===== config.mk =====
export PLATFORM = asap7
export DESIGN_NAME = seq_fsm_gen
export DESIGN_NICKNAME = d
export VERILOG_FILES = /design/src/rtl/seq_fsm_pkg.sv /design/src/rtl/seq_fsm_gen_sat_counter.sv /design/src/rtl/seq_fsm_gen.sv
export SDC_FILE = /design/constraint.sdc
export NUM_CORES = 1
export LEC_CHECK = 0
export BUFFER_PORTS_ARGS = -buffer_cell BUFx2_ASAP7_75t_R
export CAP_MARGIN = 30
export CORE_UTILIZATION = 53
export CORNER = BC
export CTS_BUF_LIST = BUFx4_ASAP7_75t_R BUFx8_ASAP7_75t_R
export CTS_CLUSTER_DIAMETER = 40
export DETAILED_ROUTE_END_ITERATION = 10
export PLACE_DENSITY = 0.93
export SYNTH_ARGS = -nofsm -noshare
export SYNTH_HDL_FRONTEND = slang
export SYNTH_SLANG_ARGS = --single-unit

===== constraint.sdc =====
# times in ps, capacitances in fF
create_clock -name clk -period 227 [get_ports clk]
set_clock_uncertainty 20 [all_clocks]
set_input_delay 34.05 -clock clk [delete_from_list [all_inputs] [get_ports clk]]
set_output_delay 34.05 -clock clk [all_outputs]
set_load 0.5 [all_outputs]

===== src/rtl/seq_fsm_pkg.sv =====
// Shared types and helpers for the cyclic sequencer: state-width function,
// parameter legality check and the wide state-index type.
package seq_fsm_pkg;

  localparam int MAX_SW = 8;

  typedef logic [MAX_SW-1:0] state_idx_t;

  typedef enum logic [1:0] {
    TR_HOLD,
    TR_STEP,
    TR_RESTART,
    TR_WRAP
  } tr_kind_t;

  function automatic int state_w(input int n);
    return (n <= 2) ? 1 : $clog2(n);
  endfunction

  function automatic bit params_ok(input int n, input int br, input int lo,
                                   input int hi, input int cw, input int cnw);
    return (n >= 4) && (n <= 256) && (br >= 1) && (br <= n - 2) &&
           (lo >= 0) && (lo <= hi) && (hi < n) && (cw >= 1) && (cnw >= 1);
  endfunction

endpackage


===== src/rtl/seq_fsm_gen_sat_counter.sv =====
// Saturating up-counter with synchronous clear; used for the pass count.
module sat_counter #(
  parameter int W = 8
) (
  input  logic         clk,
  input  logic         rst_n,
  input  logic         inc,
  input  logic         clr,
  output logic [W-1:0] cnt
);

  logic [W-1:0] cnt_reg;

  always_ff @(posedge clk or negedge rst_n) begin
    if (!rst_n) begin
      cnt_reg <= '0;
    end else if (clr) begin
      cnt_reg <= '0;
    end else if (inc && (cnt_reg != {W{1'b1}})) begin
      cnt_reg <= cnt_reg + W'(1);
    end
  end

  assign cnt = cnt_reg;

endmodule


===== src/rtl/seq_fsm_gen.sv =====
// Cyclic sequencer with one branch point, a cond-gated output window and a
// saturating pass counter. Define SEQ_FSM_GEN_REG_OUT_EN to register outp.
module seq_fsm_gen
  import seq_fsm_pkg::*;
#(
  parameter int N_STATES  = 8,
  parameter int COND_W    = 3,
  parameter int BRANCH_ST = 3,
  parameter int OUT_LO    = 2,
  parameter int OUT_HI    = 3,
  parameter int CNT_W     = 8,
  localparam int SW       = state_w(N_STATES)
) (
  input  logic              clk,
  input  logic              rst_n,
  input  logic              en,
  input  logic              clr,
  input  logic [COND_W-1:0] cond,
  input  logic [COND_W-1:0] branch_mask,
  input  logic [COND_W-1:0] out_mask,
  output logic [SW-1:0]     state,
  output logic              outp,
  output logic              done,
  output logic [CNT_W-1:0]  pass_cnt
);

  if (!params_ok(N_STATES, BRANCH_ST, OUT_LO, OUT_HI, COND_W, CNT_W)) begin : g_param_err
    $error("seq_fsm_gen: illegal parameter combination");
  end

  logic [SW-1:0] state_reg;
  logic          done_reg;
  state_idx_t    st_wide;
  tr_kind_t      tr;
  logic          br_hit;
  logic          out_hit;
  logic          in_window;
  logic          outp_comb;

  assign st_wide = state_idx_t'(state_reg);
  assign br_hit  = |(cond & branch_mask);
  assign out_hit = |(cond & out_mask);

  // Illegal encodings restart without counting, same as a short pass.
  always_comb begin
    tr = TR_STEP;
    if (!en) begin
      tr = TR_HOLD;
    end else if (int'(st_wide) >= N_STATES) begin
      tr = TR_RESTART;
    end else if (int'(st_wide) == BRANCH_ST) begin
      tr = br_hit ? TR_STEP : TR_RESTART;
    end else if (int'(st_wide) == N_STATES - 1) begin
      tr = TR_WRAP;
    end
  end

  always_ff @(posedge clk or negedge rst_n) begin
    if (!rst_n) begin
      state_reg <= '0;
      done_reg  <= 1'b0;
    end else if (clr) begin
      state_reg <= '0;
      done_reg  <= 1'b0;
    end else begin
      done_reg <= (tr == TR_WRAP);
      case (tr)
        TR_HOLD: state_reg <= state_reg;
        TR_STEP: state_reg <= state_reg + SW'(1);
        default: state_reg <= '0;
      endcase
    end
  end

  sat_counter #(
    .W(CNT_W)
  ) u_pass_cnt (
    .clk  (clk),
    .rst_n(rst_n),
    .inc  (tr == TR_WRAP),
    .clr  (clr),
    .cnt  (pass_cnt)
  );

  assign in_window = (int'(st_wide) >= OUT_LO) && (int'(st_wide) <= OUT_HI);
  assign outp_comb = in_window && out_hit;

`ifdef SEQ_FSM_GEN_REG_OUT_EN
  logic outp_reg;

  always_ff @(posedge clk or negedge rst_n) begin
    if (!rst_n) begin
      outp_reg <= 1'b0;
    end else if (clr) begin
      outp_reg <= 1'b0;
    end else begin
      outp_reg <= outp_comb;
    end
  end

  assign outp = outp_reg;
`else
  assign outp = outp_comb;
`endif

  assign state = state_reg;
  assign done  = done_reg;

endmodule


Yosys cells after proc, flatten, opt, wreduce, memory -nomap -nowiden
Index checks and enable logic that the tools add are counted.

Add/sub/neg operators: 2. Multipliers: 0. Div/mod/pow operators: 0. $lt $le $gt $ge: 3. Equal/unequal tests: 6. Shift-type cells: 0. Mux-type cells: 10. Bitwise operators: 2. Reduce and logical (&&, ||, !) cells: 7.

Operators with widths (count): $mux 8 (2); $mux 2 (5); $add 8x1->8 const B (1); $ne 8x8->1 const B (1); $and 3x3->3 (2); $pmux 3 s2 (1); $reduce_or 3->1 (2); $ge 3x4->1 const B (1); $add 3x1->3 const B (1); $eq 3x1->1 const B (1); $eq 3x3->1 const B (1); $ge 3x2->1 const B (1); $le 3x2->1 const B (1); $logic_and 1x1->1 (3); $mux 3 (1); $eq 2x1->1 const B (1); $eq 2x2->1 const B (1); $logic_not 2->1 (1); $ne 2x2->1 const B (1); $reduce_bool 2->1 (1); $mux 1 (1).

Register bits: 12. Latch bits: 0. Memory bits (writable): 0. ROM bits: 0. Bits of input ports: 13. Output and inout port bits: 13. Word-level logic and storage cells: 33. Memories kept: 0.

Depth between registers and ports, before layout
Gate-level depths: netlist (run 1).

Depth after elaboration: 10. Depth in mapped cells: 5. Mapped depth without buffers: 4.

By module
A second synthesis (run 1) with hierarchy kept.

Cell total of the unflattened synthesis: 71. Area, all modules: 10.308 µm².

By module, submodules not included: sat_counter (instances 1, cells each 47, area each 6.678 µm², sequential area each 3.033 µm²); seq_fsm_gen (instances 1, cells each 24, area each 3.630 µm², sequential area each 1.516 µm²).

Worst setup path after synthesis (run 1)
OpenSTA, ideal clock, no wires.

Path type: flip-flop to flip-flop. From: register u_pass_cnt.cnt_reg[2], in the netlist u_pass_cnt.cnt[2]. To: register u_pass_cnt.cnt_reg[2], in the netlist u_pass_cnt.cnt[2]. Setup time: 14.7 ps. Arrival time: 157.6 ps. Slack: 34.7 ps. Cell stages (with the launch flop): 5. Path buffers: 0. Period minus slack after synthesis: 192.3 ps. Path through: DFFASRHQNx1 > OR5x2 > OR3x1 > AOI21x1 > OA21x2.

Word-level cells in the longest chain between the ends: 3. Elaborated cells between the ends (all ways): 6. Those cells by class: add/sub (1); eq/ne (1); mux (2); reduce/logical (2).

RTL lines: start, declared (RTL line seq_fsm_gen_sat_counter.sv:12) `logic [W-1:0] cnt_reg;`; start signal, assigned (RTL line seq_fsm_gen_sat_counter.sv:20) `cnt_reg <= cnt_reg + W'(1);`; $add 8x1->8 or $ne 8x8->1 (tied branches) (RTL line seq_fsm_gen_sat_counter.sv:20, seq_fsm_gen_sat_counter.sv:19); $mux 8 or $logic_and 1x1->1 (tied branches) (RTL line seq_fsm_gen_sat_counter.sv:19) `end else if (inc && (cnt_reg != {W{1'b1}})) begin`; $mux 8 or $reduce_bool 2->1 (tied branches).

Several ways; a longest one is shown, not always the timed one. The select of a mux whose other input is x is not followed. A chain may end at the register's enable or synchronous reset.

Final worst setup path (run 1)
From: register u_pass_cnt.cnt_reg[4], in the netlist u_pass_cnt.cnt[4]. To: register u_pass_cnt.cnt_reg[2], in the netlist u_pass_cnt.cnt[2].

Word-level cells in the longest chain between the ends: 3.

RTL lines (RTL line): $ne 8x8->1 (seq_fsm_gen_sat_counter.sv:19); $logic_and 1x1->1 (seq_fsm_gen_sat_counter.sv:19); $reduce_bool 2->1 (no line).

Every way passes these cells.

==> summary.txt, run 1 <==
Outcome
  • Status: complete, no violations

Synth
  • Count leader, synth: INVx1
  • Top-area cell type share of the netlist area: 42.6%
  • Largest area contributor in the netlist: DFFASRHQNx1
  • Unique masters post-synth: 23
  • Synth Register Bits: 12
  • Synth Flop Type: DFFASRHQNx1
  • Cell Area, Synth: 10.7 um2
  • Synth Area per Inst: about 0.14 um2
  • Async set-reset flop share out of synthesis: 100%
  • Top cells by area, synth: DFFASRHQNx1 (43%), INVx1 (6.1%), AND3x1 (5.7%), OR3x1 (5.7%), OR4x1 (5.7%)
  • Synth warnings: 1
  • Mapped Cells: 77
  • Sequential-to-total area share from yosys stat: 42.6%
  • Top post-synthesis cells by count: INVx1 (15), DFFASRHQNx1 (12), AND3x1 (7), OR3x1 (7), OR4x1 (6)

Setup path
  • Startpoint Class: flop
  • R2R cell count: 4
  • Reg-to-Reg End: u_pass_cnt.cnt[2]
  • Critical path arrival: 198 ps
  • Crit path kind: reg2reg
  • CP cell instances: OR5x2, OR3x1, AOI21x1, OA21x2
  • Critical path endpoint category: flop
  • Worst Path Required: 230 ps
  • FF-to-FF setup slack: 32 ps
  • Crit-path max cell delay: 52 ps
  • Slowest cell on crit path: OR5x2
  • Worst r2r src: u_pass_cnt.cnt[4]
  • Worst-path maximum fanout: 4

STA
  • Final Max Slew Viols: 0
  • Final critical-path required period: around 190 ps
  • Final setup viols: 0
  • PnR worst setup slack: 32.0 ps
  • Slew @ Worst Pin: ~54 ps
  • Setup_tns: 0 ps
  • Final hold vios: 0
  • Unrepaired setup endpoints after global routing: no
  • Tcrit/Tclk final: about 86%
  • Slew HR: 83.0%
  • Max Clk Rate: 5130 MHz

Route
  • Routed WL: ~220 um
  • Routed via count: 897
  • Remaining antenna violation count: 0
  • Avg WL per Cell: 1.42 um
  • Vias/cell: 5.82
  • Drt first pass iters: 3
  • DR iter-0 viols: 10
  • DRC viols: 0

Layout
  • Nets: 136
  • Final Util: a little under 80%
  • Post-route cell area: 14.7 um2
  • Share of cells above drive strength 1: 41.8%
  • Final non-filler cell total: 154
  • Ant diodes: 0
  • Max reg flops: 8
  • Area Growth Syn to Fin: 38.1%

Clock tree
  • CTS root buf: BUFx4
  • Clk Latency, worst-skew pair: 36 ps
  • Clock Tree Buf Depth: 2
  • CTS Buf Count: 3
  • Htree depth: 1
  • CTS tree: built
  • Clock-pin slew on the worst setup and hold paths: 13 ps
  • Clock sink total: 12
  • CTS resizes: 0

Global route
  • Grt ovf: 0
  • Vias in the first global route: 876
  • Largest net degree at the start of global routing: 13
  • Overall routing resource usage: 6.91%
  • First-pass GRT wire length: 369 um

Worst hold path
  • Hold WC Path Type: in2reg
  • Worst Hold End: u_pass_cnt.cnt[7]
  • Hold Path Cell Cnt: 3
  • Hold path start: clr

Die
  • Core ar.: ~19 um2
  • Top Ports: 26
  • Chip width: 6.49 um
  • Die area: 42.1 um2
  • Starting density of the core: 55.8%
  • Die height: 6.49 um
  • Row count: 16

Power and ir drop
  • VDD IR max: 4.90 mV
  • Static Leak: 7.41 nW
  • PwrDens: ~10000 nW/um2

Place
  • RePlAce Congestion: 0.506
  • Port bufs: 25
  • Placed cell count: 147
  • Area post-placement: 14.0 um2
  • Post-DP HPWL: about 180 um
  • Dpl ws: 34.1 ps

Flow run
  • Max-Cap Viols: 0
critical path: cells and delay by family, from the launching register on:
family             cells  cell delay [ps]
AOI/OAI and AO/OA      2               27
DFF                    1               51
and+or+nand+nor        2               83
kinds of logic after synthesis:
kind of cell | after synthesis | share of synthesized area, %
simple gates | 31 | 29.8
buf+inv | 17 | 8.20
compound gates | 15 | 17.5
flops | 12 | 42.6
xor+xnor | 1 | 1.50
other cells | 1 | 0.410
layout make-up:
class                           instances  area, um2
Fill cell                             102       4.39
Tie cell                               12      0.525
Inverter                               15      0.656
Sequential cell                        12       4.55
Timing Repair Buffer                   32       2.39
Multi-Input combinational cell         47       5.21
Tap cell                               32      0.933
Clock buffer                            4      0.481
layout by cell type, fill, tap and decap left out, drive strengths merged:
| cell type | synthesis | layout |
|---|---|---|
| OR4 | 6 | 6 |
| TIEHI | 1 | 12 |
| AOI21 | 2 | 2 |
| OA21 | 4 | 4 |
| INV | 15 | 15 |
| AND2 | 1 | 1 |
| XNOR2 | 1 | 1 |
| NOR3 | 1 | 1 |
| OAI21 | 5 | 5 |
| AND5 | 1 | 1 |
| OR2 | 3 | 3 |
| AO222 | 2 | 2 |
| NOR2 | 3 | 3 |
| BUF | 2 | 36 |
| OR3 | 7 | 7 |
| AOI211 | 1 | 1 |
| AND3 | 8 | 8 |
| OA211 | 1 | 1 |
| OR5 | 1 | 1 |
| DFFASRHQN | 12 | 12 |
stage by stage:
stage	hold WS (ps)	power, mW
after floorplan	-2.85	0.0597
after global placement	18.5	0.0694
after detailed placement	18.6	0.0696
after CTS	0.0607	0.148
after global routing	0.287	0.153
final	0.286	0.148
where the power goes:
group	total [mW]	switching (mW)	internal, mW
Combinational	0.0214	0.0104	0.0110
Sequential	0.0484	0.00198	0.0464
Clock	0.0778	0.0266	0.0511
Total	0.148	0.0390	0.109
worst max-delay path by stage:
stage / to / slack [ps] / startpoint / depth (start not counted)
finish: u_pass_cnt.cnt[2] / 32 / u_pass_cnt.cnt[4] / 4
floorplan: u_pass_cnt.cnt[2] / 35 / u_pass_cnt.cnt[2] / 4
global route: u_pass_cnt.cnt[7] / 29 / state[2] / 4
CTS: u_pass_cnt.cnt[7] / 33 / state[2] / 4
detailed placement: u_pass_cnt.cnt[7] / 34 / state[2] / 4
global placement: u_pass_cnt.cnt[2] / 37 / u_pass_cnt.cnt[4] / 4
what timing repair did:
action | in CTS | in global routing
setup buffers | 0 | 0
endpoints found under the hold margin | 16 | 0
hold buffers | 3 | 0
metal layers:
metal  track usage (%)  up-vias  wire length, um
M1                   -      346                -
M2                13.2      470               66
M3                14.0       71              105
M4                3.80       10               37
M5                2.97        0                9
M6                   0        0                0
M7                   0        -                0
No activity file was read; power rests on OpenSTA's default activity.
==> inputs of run 2 (changes only) <==
--- a/config.mk
+++ b/config.mk
@@ -7,12 +7,14 @@
 export LEC_CHECK = 0
 export BUFFER_PORTS_ARGS = -buffer_cell BUFx2_ASAP7_75t_R
 export CAP_MARGIN = 30
-export CORE_UTILIZATION = 53
+export CORE_UTILIZATION = 52
 export CORNER = BC
 export CTS_BUF_LIST = BUFx4_ASAP7_75t_R BUFx8_ASAP7_75t_R
 export CTS_CLUSTER_DIAMETER = 40
 export DETAILED_ROUTE_END_ITERATION = 10
-export PLACE_DENSITY = 0.93
+export PLACE_DENSITY = 0.85
 export SYNTH_ARGS = -nofsm -noshare
 export SYNTH_HDL_FRONTEND = slang
+export SYNTH_HIERARCHICAL = 1
+export SYNTH_MINIMUM_KEEP_SIZE = 0
 export SYNTH_SLANG_ARGS = --single-unit
==> summary.txt, run 2 <==
Power and ir drop
  • Total power: 0.126 mW (was 0.148 mW)
  • Net Sw Power: 0.0372 mW (was 0.0390 mW)
  • Logic gate share of total power: 17.5% (was 14.5%)
  • Static Leak: 6.11 nW (was 7.41 nW)
  • PwrDens: 9070 nW/um2 (was 10000 nW/um2)
  • Switching share of total power: 29.4% (was 26.4%)
  • Clock power frac: 44.3% (was 52.7%)
  • Internal: 0.0892 mW (was 0.109 mW)
  • Sequential Power Share: 38.2% (was 32.8%)
  • VDD IR max: 2.90 mV (was 4.90 mV)

Synth
  • Sequential-to-total area share from yosys stat: 44.1% (was 42.6%)
  • Simple-gate area share of the yosys netlist: 22.8% (was 29.8%)
  • Synth Area per Inst: 0.145 um2 (was 0.139 um2)
  • Synth Flop Type: DFFASRHQNx1 (unchanged)
  • Post-synthesis xor/xnor area fraction: 3.25% (was 1.50%)
  • Compound-gate portion of the synthesized area: 19.1% (was 17.5%)
  • Post-synthesis adder-cell area fraction: 0% (unchanged)
  • Largest area contributor in the netlist: DFFASRHQNx1 (unchanged)
  • Mapped Cells: 71 (was 77)
  • Top post-synthesis cells by count: DFFASRHQNx1 (12), INVx1 (12), NOR2x1 (4), OR3x1 (4) (was INVx1 (15), DFFASRHQNx1 (12), AND3x1 (7), OR3x1 (7), OR4x1 (6))
  • Synth warnings: 33 (was 1)
  • Cell Area, Synth: 10.3 um2 (was 10.7 um2)
  • Unique masters post-synth: 29 (was 23)
  • Synth Register Bits: 12 (unchanged)
  • Largest family of logic cells by synthesized area: simple AND/OR/NAND/NOR gates (unchanged)
  • Async set-reset flop share out of synthesis: 100% (unchanged)
  • Top cells by area, synth: DFFASRHQNx1 (44%), AOI211x1 (5.1%), INVx1 (5.1%), AO222x2 (3.4%), NOR2x1 (3.4%) (was DFFASRHQNx1 (43%), INVx1 (6.1%), AND3x1 (5.7%), OR3x1 (5.7%), OR4x1 (5.7%))
  • Top-area cell type share of the netlist area: 44.1% (was 42.6%)

Place
  • Post-DP HPWL: 158 um (was 176 um)
  • Dpl ws: 22.2 ps (was 34.1 ps)
  • RePlAce Congestion: 0.474 (was 0.506)
  • Area post-placement: 13.4 um2 (was 14.0 um2)
  • Port bufs: 25 (unchanged)
  • Placed cell count: 137 (was 147)

Worst hold path
  • Hold WC Path Type: in2reg (unchanged)

Layout
  • Max reg flops: 8 (unchanged)
  • Most common library cell in the layout ignoring fill and taps: BUFx2 (unchanged)
  • Area Growth Syn to Fin: 35.2% (was 38.1%)
  • Most frequent cells in the layout: BUFx2 (28), INVx1 (12), DFFASRHQNx1 (12), TIEHIx1 (12) (was BUFx2 (28), INVx1 (15), DFFASRHQNx1 (12), TIEHIx1 (12))
  • Final Util: 73.8% (was 77.1%)
  • Final non-filler cell total: 143 (was 154)
  • Nets: 126 (was 136)
  • Share of cells above drive strength 1: 45.9% (was 41.8%)
  • Post-route cell area: 13.9 um2 (was 14.7 um2)
  • Ant diodes: 0 (unchanged)

Die
  • Starting density of the core: 54.6% (was 55.8%)
  • Chip width: 6.45 um (was 6.49 um)
  • Die area: 41.6 um2 (was 42.1 um2)
  • Row count: 16 (unchanged)
  • Die height: 6.45 um (was 6.49 um)
  • Core ar.: 18.9 um2 (was 19.1 um2)
  • Top Ports: 26 (unchanged)

STA
  • Final critical-path required period: 206 ps (was 195 ps)
  • Slew @ Worst Pin: 54.6 ps (was 54.4 ps)
  • Final Max Slew Viols: 0 (unchanged)
  • Final hold vios: 0 (unchanged)
  • Max Clk Rate: 4850 MHz (was 5130 MHz)
  • PnR worst setup slack: 20.8 ps (was 32.0 ps)
  • Tcrit/Tclk final: 90.8% (was 85.9%)
  • Fin Hold WS: 0.587 ps (was 0.286 ps)
  • Final setup viols: 0 (unchanged)
  • Slew HR: 82.9% (was 83.0%)
  • Unrepaired setup endpoints after global routing: no (unchanged)
  • Setup_tns: 0 ps (unchanged)

Setup path
  • Worst-path maximum fanout: 6 (was 4)
  • Startpoint Class: flop (unchanged)
  • Critical path endpoint category: flop (unchanged)
  • Critical path arrival: 209 ps (was 198 ps)
  • Crit path kind: reg2reg (unchanged)
  • Worst Path Required: 230 ps (about the same)

Clock tree
  • CTS root buf: BUFx4 (unchanged)
  • Clock sink total: 12 (unchanged)
  • CTS Buf Count: 3 (unchanged)
  • Clock Tree Buf Depth: 2 (unchanged)
  • Htree depth: 1 (unchanged)
  • CTS resizes: 0 (unchanged)
  • CTS tree: built (unchanged)
  • Clock-pin slew on the worst setup and hold paths: 11 ps (was 13 ps)
  • Clk Latency, worst-skew pair: 36 ps (about the same)

Global route
  • Grt ovf: 0 (unchanged)
  • Vias in the first global route: 800 (was 876)
  • Largest net degree at the start of global routing: 13 (unchanged)
  • Overall routing resource usage: 6.32% (was 6.91%)
  • First-pass GRT wire length: 334 um (was 369 um)

Route
  • Drt first pass iters: 3 (unchanged)
  • Avg WL per Cell: 1.35 um (was 1.42 um)
  • DR iter-0 viols: 15 (was 10)
  • Routed WL: 193 um (was 219 um)
  • Vias/cell: 5.57 (was 5.82)
  • Remaining antenna violation count: 0 (unchanged)
  • DRC viols: 0 (unchanged)
  • Routed via count: 797 (was 897)

Flow run
  • Max-Cap Viols: 0 (unchanged)

Outcome
  • Status: complete, no violations (unchanged)
==> run 2: cell types whose count changed in the layout (fill, tap and decap cells not counted), moves of 2 or more <==
cell,previous run,this run
AND3x1,7,3
OAI21x1,5,1
BUFx3,4,0
INVx1,15,12
OR4x1,6,1
OA211x2,1,3
AO21x1,0,3
INVx3,0,2
AOI211x1,1,3
OR3x1,7,4
INVx2,0,3
OA21x2,4,1
==> run 2: timing repair <==
action	CTS	global route
hold buffers	3	0
hold endpoints to repair	15	0
setup buffers	0	0
==> run 2: worst paths after layout <==
kind	cells past startpoint	slack [ps]	to	start
setup / recovery	5	21	u_pass_cnt/cnt[5]	state[0]
hold / removal	2	0.6	done	en
setup reg to reg	5	21	u_pass_cnt/cnt[5]	state[0]
hold reg to reg	1	24	u_pass_cnt/cnt[7]	u_pass_cnt/cnt[7]
max in group asynchronous	3	175	state[2]	rst_n
min in group asynchronous	3	1	u_pass_cnt/cnt[3]	rst_n
==> run 2: worst max-delay path: stages, from the launching register on <==
cell and delay (ps):
DFFASRHQNx1 53, OR3x1 32, NOR2x1 20, AND4x2 35
XNOR2x1 17, AND2x2 16
==> run 2: logic make-up after synthesis <==
kind of cell | Yosys count
AND/OR/NAND/NOR | 21
buffers and inverters | 19
AO/OA/AOI/OAI | 15
XOR/XNOR | 2
flip-flops | 12
other | 2
==> run 2: routing by layer <==
metal  share of wire [%]  vias up  wire (um)  track usage (%)
M1                     -      306          -                -
M2                    33      402         64             12.6
M3                    48       63         93             11.9
M4                   7.8       26         15             2.22
M5                    10        0         20             4.66
M6                     0        0          0                0
M7                     0        -          0                0
==> run 2: area by class of cell <==
| class | instances | area [um2] |
|---|---|---|
| multi-input cells | 38 | 4.65 |
| inverters | 18 | 0.933 |
| fillers | 113 | 4.96 |
| tie cells | 12 | 0.525 |
| well taps | 32 | 0.933 |
| clock buffers | 3 | 0.306 |
| repair buffers | 28 | 2.04 |
| flip-flops and latches | 12 | 4.55 |
==> run 2: power groups by stage <==
stage	combinational, mW	clock (mW)	sequential (mW)
2_1_floorplan	0.0106	0	0.0492
3_3_place_gp	0.0207	0	0.0493
3_5_place_dp	0.0209	0	0.0493
4_1_cts	0.0221	0.0564	0.0483
5_1_grt	0.0233	0.0588	0.0484
6_report	0.0221	0.0560	0.0483
==> inputs of run 3 (changes only) <==
==> constraint.sdc (replaced) <==
# times in ps, capacitances in fF
create_clock -name clk -period 200 [get_ports clk]
set_clock_uncertainty 20 [all_clocks]
set_input_delay 30 -clock clk [delete_from_list [all_inputs] [get_ports clk]]
set_output_delay 30 -clock clk [all_outputs]
set_load 0.5 [all_outputs]
==> summary.txt, run 3 (same netlist as run 2, synthesis figures left out) <==
Clock tree
  • Clock sink total: 12 (unchanged)
  • Clock Tree Buf Depth: 2 (unchanged)
  • CTS tree: built (unchanged)
  • CTS resizes: 0 (unchanged)
  • CTS root buf: BUFx4 (unchanged)
  • Clock-pin slew on the worst setup and hold paths: 12 ps (was 11 ps)
  • Setup bufs post-CTS: 0 (unchanged)
  • CTS Buf Count: 3 (unchanged)
  • # hold bufs at CTS: 5 (was 3)
  • Clk Latency, worst-skew pair: 36 ps (about the same)
  • Htree depth: 1 (unchanged)

Global route
  • Overall routing resource usage: 6.86% (was 6.32%)
  • Grt ovf: 0 (unchanged)
  • First-pass GRT wire length: 351 um (was 334 um)
  • Largest net degree at the start of global routing: 13 (unchanged)
  • Vias in the first global route: 798 (was 800)

Power and ir drop
  • Switching share of total power: 29.7% (was 29.4%)
  • PwrDens: 10000 nW/um2 (was 9070 nW/um2)
  • Sequential Power Share: 36.2% (was 38.2%)
  • Total power: 0.148 mW (was 0.126 mW)
  • Net Sw Power: 0.0441 mW (was 0.0372 mW)
  • Logic gate share of total power: 20.2% (was 17.5%)
  • VDD IR max: 3.97 mV (was 2.90 mV)
  • Static Leak: 7.27 nW (was 6.11 nW)
  • Internal: 0.104 mW (was 0.0892 mW)
  • Clock power frac: 43.6% (was 44.3%)

Setup path
  • Crit path kind: reg2reg (unchanged)
  • CP cell instances: OR3x1, NOR2x1, AND4x2, XNOR2x1, AND2x2 (unchanged)
  • Worst Path Required: 203 ps (was 230 ps)
  • Slowest cell on crit path: DFFASRHQNx1 (unchanged)
  • Critical path endpoint category: flop (unchanged)
  • CP Buf/Inv Count: 0 (unchanged)
  • Startpoint Class: flop (unchanged)
  • Crit-path max cell delay: 43 ps (was 53 ps)
  • Worst-path maximum fanout: 6 (unchanged)
  • Critical path arrival: 195 ps (was 209 ps)
  • Kind of cell adding the most delay to the critical path: simple AND/OR/NAND/NOR gates (unchanged)

STA
  • Unrepaired setup endpoints after global routing: no (unchanged)
  • Tcrit/Tclk final: 96.1% (was 90.8%)
  • Final hold vios: 0 (unchanged)
  • Final setup viols: 0 (unchanged)
  • Max Clk Rate: 5200 MHz (was 4850 MHz)
  • Slew @ Worst Pin: 56.0 ps (was 54.6 ps)
  • Setup_tns: 0 ps (unchanged)
  • Final Max Slew Viols: 0 (unchanged)
  • Fin Hold WS: 0.953 ps (was 0.587 ps)
  • PnR worst setup slack: 7.78 ps (was 20.8 ps)
  • Final critical-path required period: 192 ps (was 206 ps)
  • Slew HR: 82.5% (was 82.9%)

Layout
  • Post-route cell area: 14.8 um2 (was 13.9 um2)
  • Ant diodes: 0 (unchanged)
  • Max reg flops: 8 (unchanged)
  • Share of cells above drive strength 1: 50.4% (was 45.9%)
  • Most common library cell in the layout ignoring fill and taps: BUFx2 (unchanged)
  • Nets: 136 (was 126)
  • Area Growth Syn to Fin: 43.4% (was 35.2%)
  • Most frequent cells in the layout: BUFx2 (30), INVx1 (12), DFFASRHQNx1 (12), TIEHIx1 (12), BUFx3 (8) (was BUFx2 (28), INVx1 (12), DFFASRHQNx1 (12), TIEHIx1 (12))

Route
  • WL M3: 101 um (was 93 um)
  • DR iter-0 viols: 8 (was 15)
  • Remaining antenna violation count: 0 (unchanged)
  • Routed via count: 820 (was 797)
  • Drt first pass iters: 3 (unchanged)
  • Vias/cell: 5.36 (was 5.57)
  • Routed WL: 211 um (was 193 um)
  • Avg WL per Cell: 1.38 um (was 1.35 um)
  • Routed M4 length: 18 um (was 15 um)
  • DRC viols: 0 (unchanged)
  • DRT M2 WL: 70 um (was 64 um)

Die
  • Row count: 16 (unchanged)
  • Core ar.: 18.9 um2 (unchanged)
  • Starting density of the core: 54.6% (unchanged)
  • Die area: 41.6 um2 (unchanged)
  • Die height: 6.45 um (unchanged)
  • Chip width: 6.45 um (unchanged)
  • Top Ports: 26 (unchanged)

Place
  • Area post-placement: 14.1 um2 (was 13.4 um2)
  • Port bufs: 25 (unchanged)
  • Dpl ws: 6.47 ps (was 22.2 ps)
  • RePlAce Congestion: 0.482 (was 0.474)
  • Post-DP HPWL: 171 um (was 158 um)

Worst hold path
  • Hold WC Path Type: in2reg (unchanged)

Flow run
  • Max-Cap Viols: 0 (unchanged)

Outcome
  • Status: complete, no violations (unchanged)
==> run 3: cell count changes in the layout (fill, tap and decap cells not counted) <==
| cell | previous run | this run |
|---|---|---|
| BUFx2 | 28 | 30 |
| BUFx3 | 0 | 8 |
==> run 3: metal layers <==
metal | track usage, % | part of all wire (%) | vias to the layer above
M1 | - | - | 327
M2 | 13.7 | 33 | 416
M5 | 4.55 | 10 | 0
M7 | 0 | 0 | -
M6 | 0 | 0 | 0
M3 | 12.9 | 48 | 52
M4 | 2.93 | 8.5 | 25
==> run 3: worst reg2reg max path: stages (launching register included) <==
cell	delay, ps
DFFASRHQNx1	43
OR3x1	29
NOR2x1	20
AND4x2	34
XNOR2x1	17
AND2x2	16
==> run 3: power by group through the flow <==
stage          clock [mW]  sequential, mW  combinational (mW)
4_1_cts            0.0640          0.0536              0.0298
5_1_grt            0.0689          0.0536              0.0312
2_1_floorplan           0          0.0558              0.0120
3_3_place_gp            0          0.0548              0.0274
3_5_place_dp            0          0.0548              0.0278
6_report           0.0645          0.0536              0.0300
==> run 3: final timing paths <==
| check | from | end | slack (ps) | cells past startpoint |
|---|---|---|---|---|
| min in group asynchronous | rst_n | u_pass_cnt/cnt[6] | 9 | 4 |
| worst max register to register | state[1] | u_pass_cnt/cnt[5] | 8 | 5 |
| worst min register to register | u_pass_cnt/cnt[7] | u_pass_cnt/cnt[7] | 24 | 1 |
| max in group asynchronous | rst_n | done | 140 | 4 |
| worst max-delay path | state[1] | u_pass_cnt/cnt[5] | 8 | 5 |
| worst min-delay path | clr | u_pass_cnt/cnt[4] | 1 | 3 |
==> run 3: final cells by class <==
type                    count  area [um2]
multi-input cells          38        4.65
flip-flops and latches     12        4.55
fillers                   112        4.11
repair buffers             38        2.89
inverters                  18       0.933
well taps                  32       0.933
tie cells                  12       0.525
clock buffers               3       0.306
==> run 3: per-stage QoR <==
step,utilization [%],std cells
2_1_floorplan,-,81
3_3_place_gp,74.7,145
3_5_place_dp,74.7,145
4_1_cts,78.2,153
5_1_grt,78.2,153
6_report,78.2,153
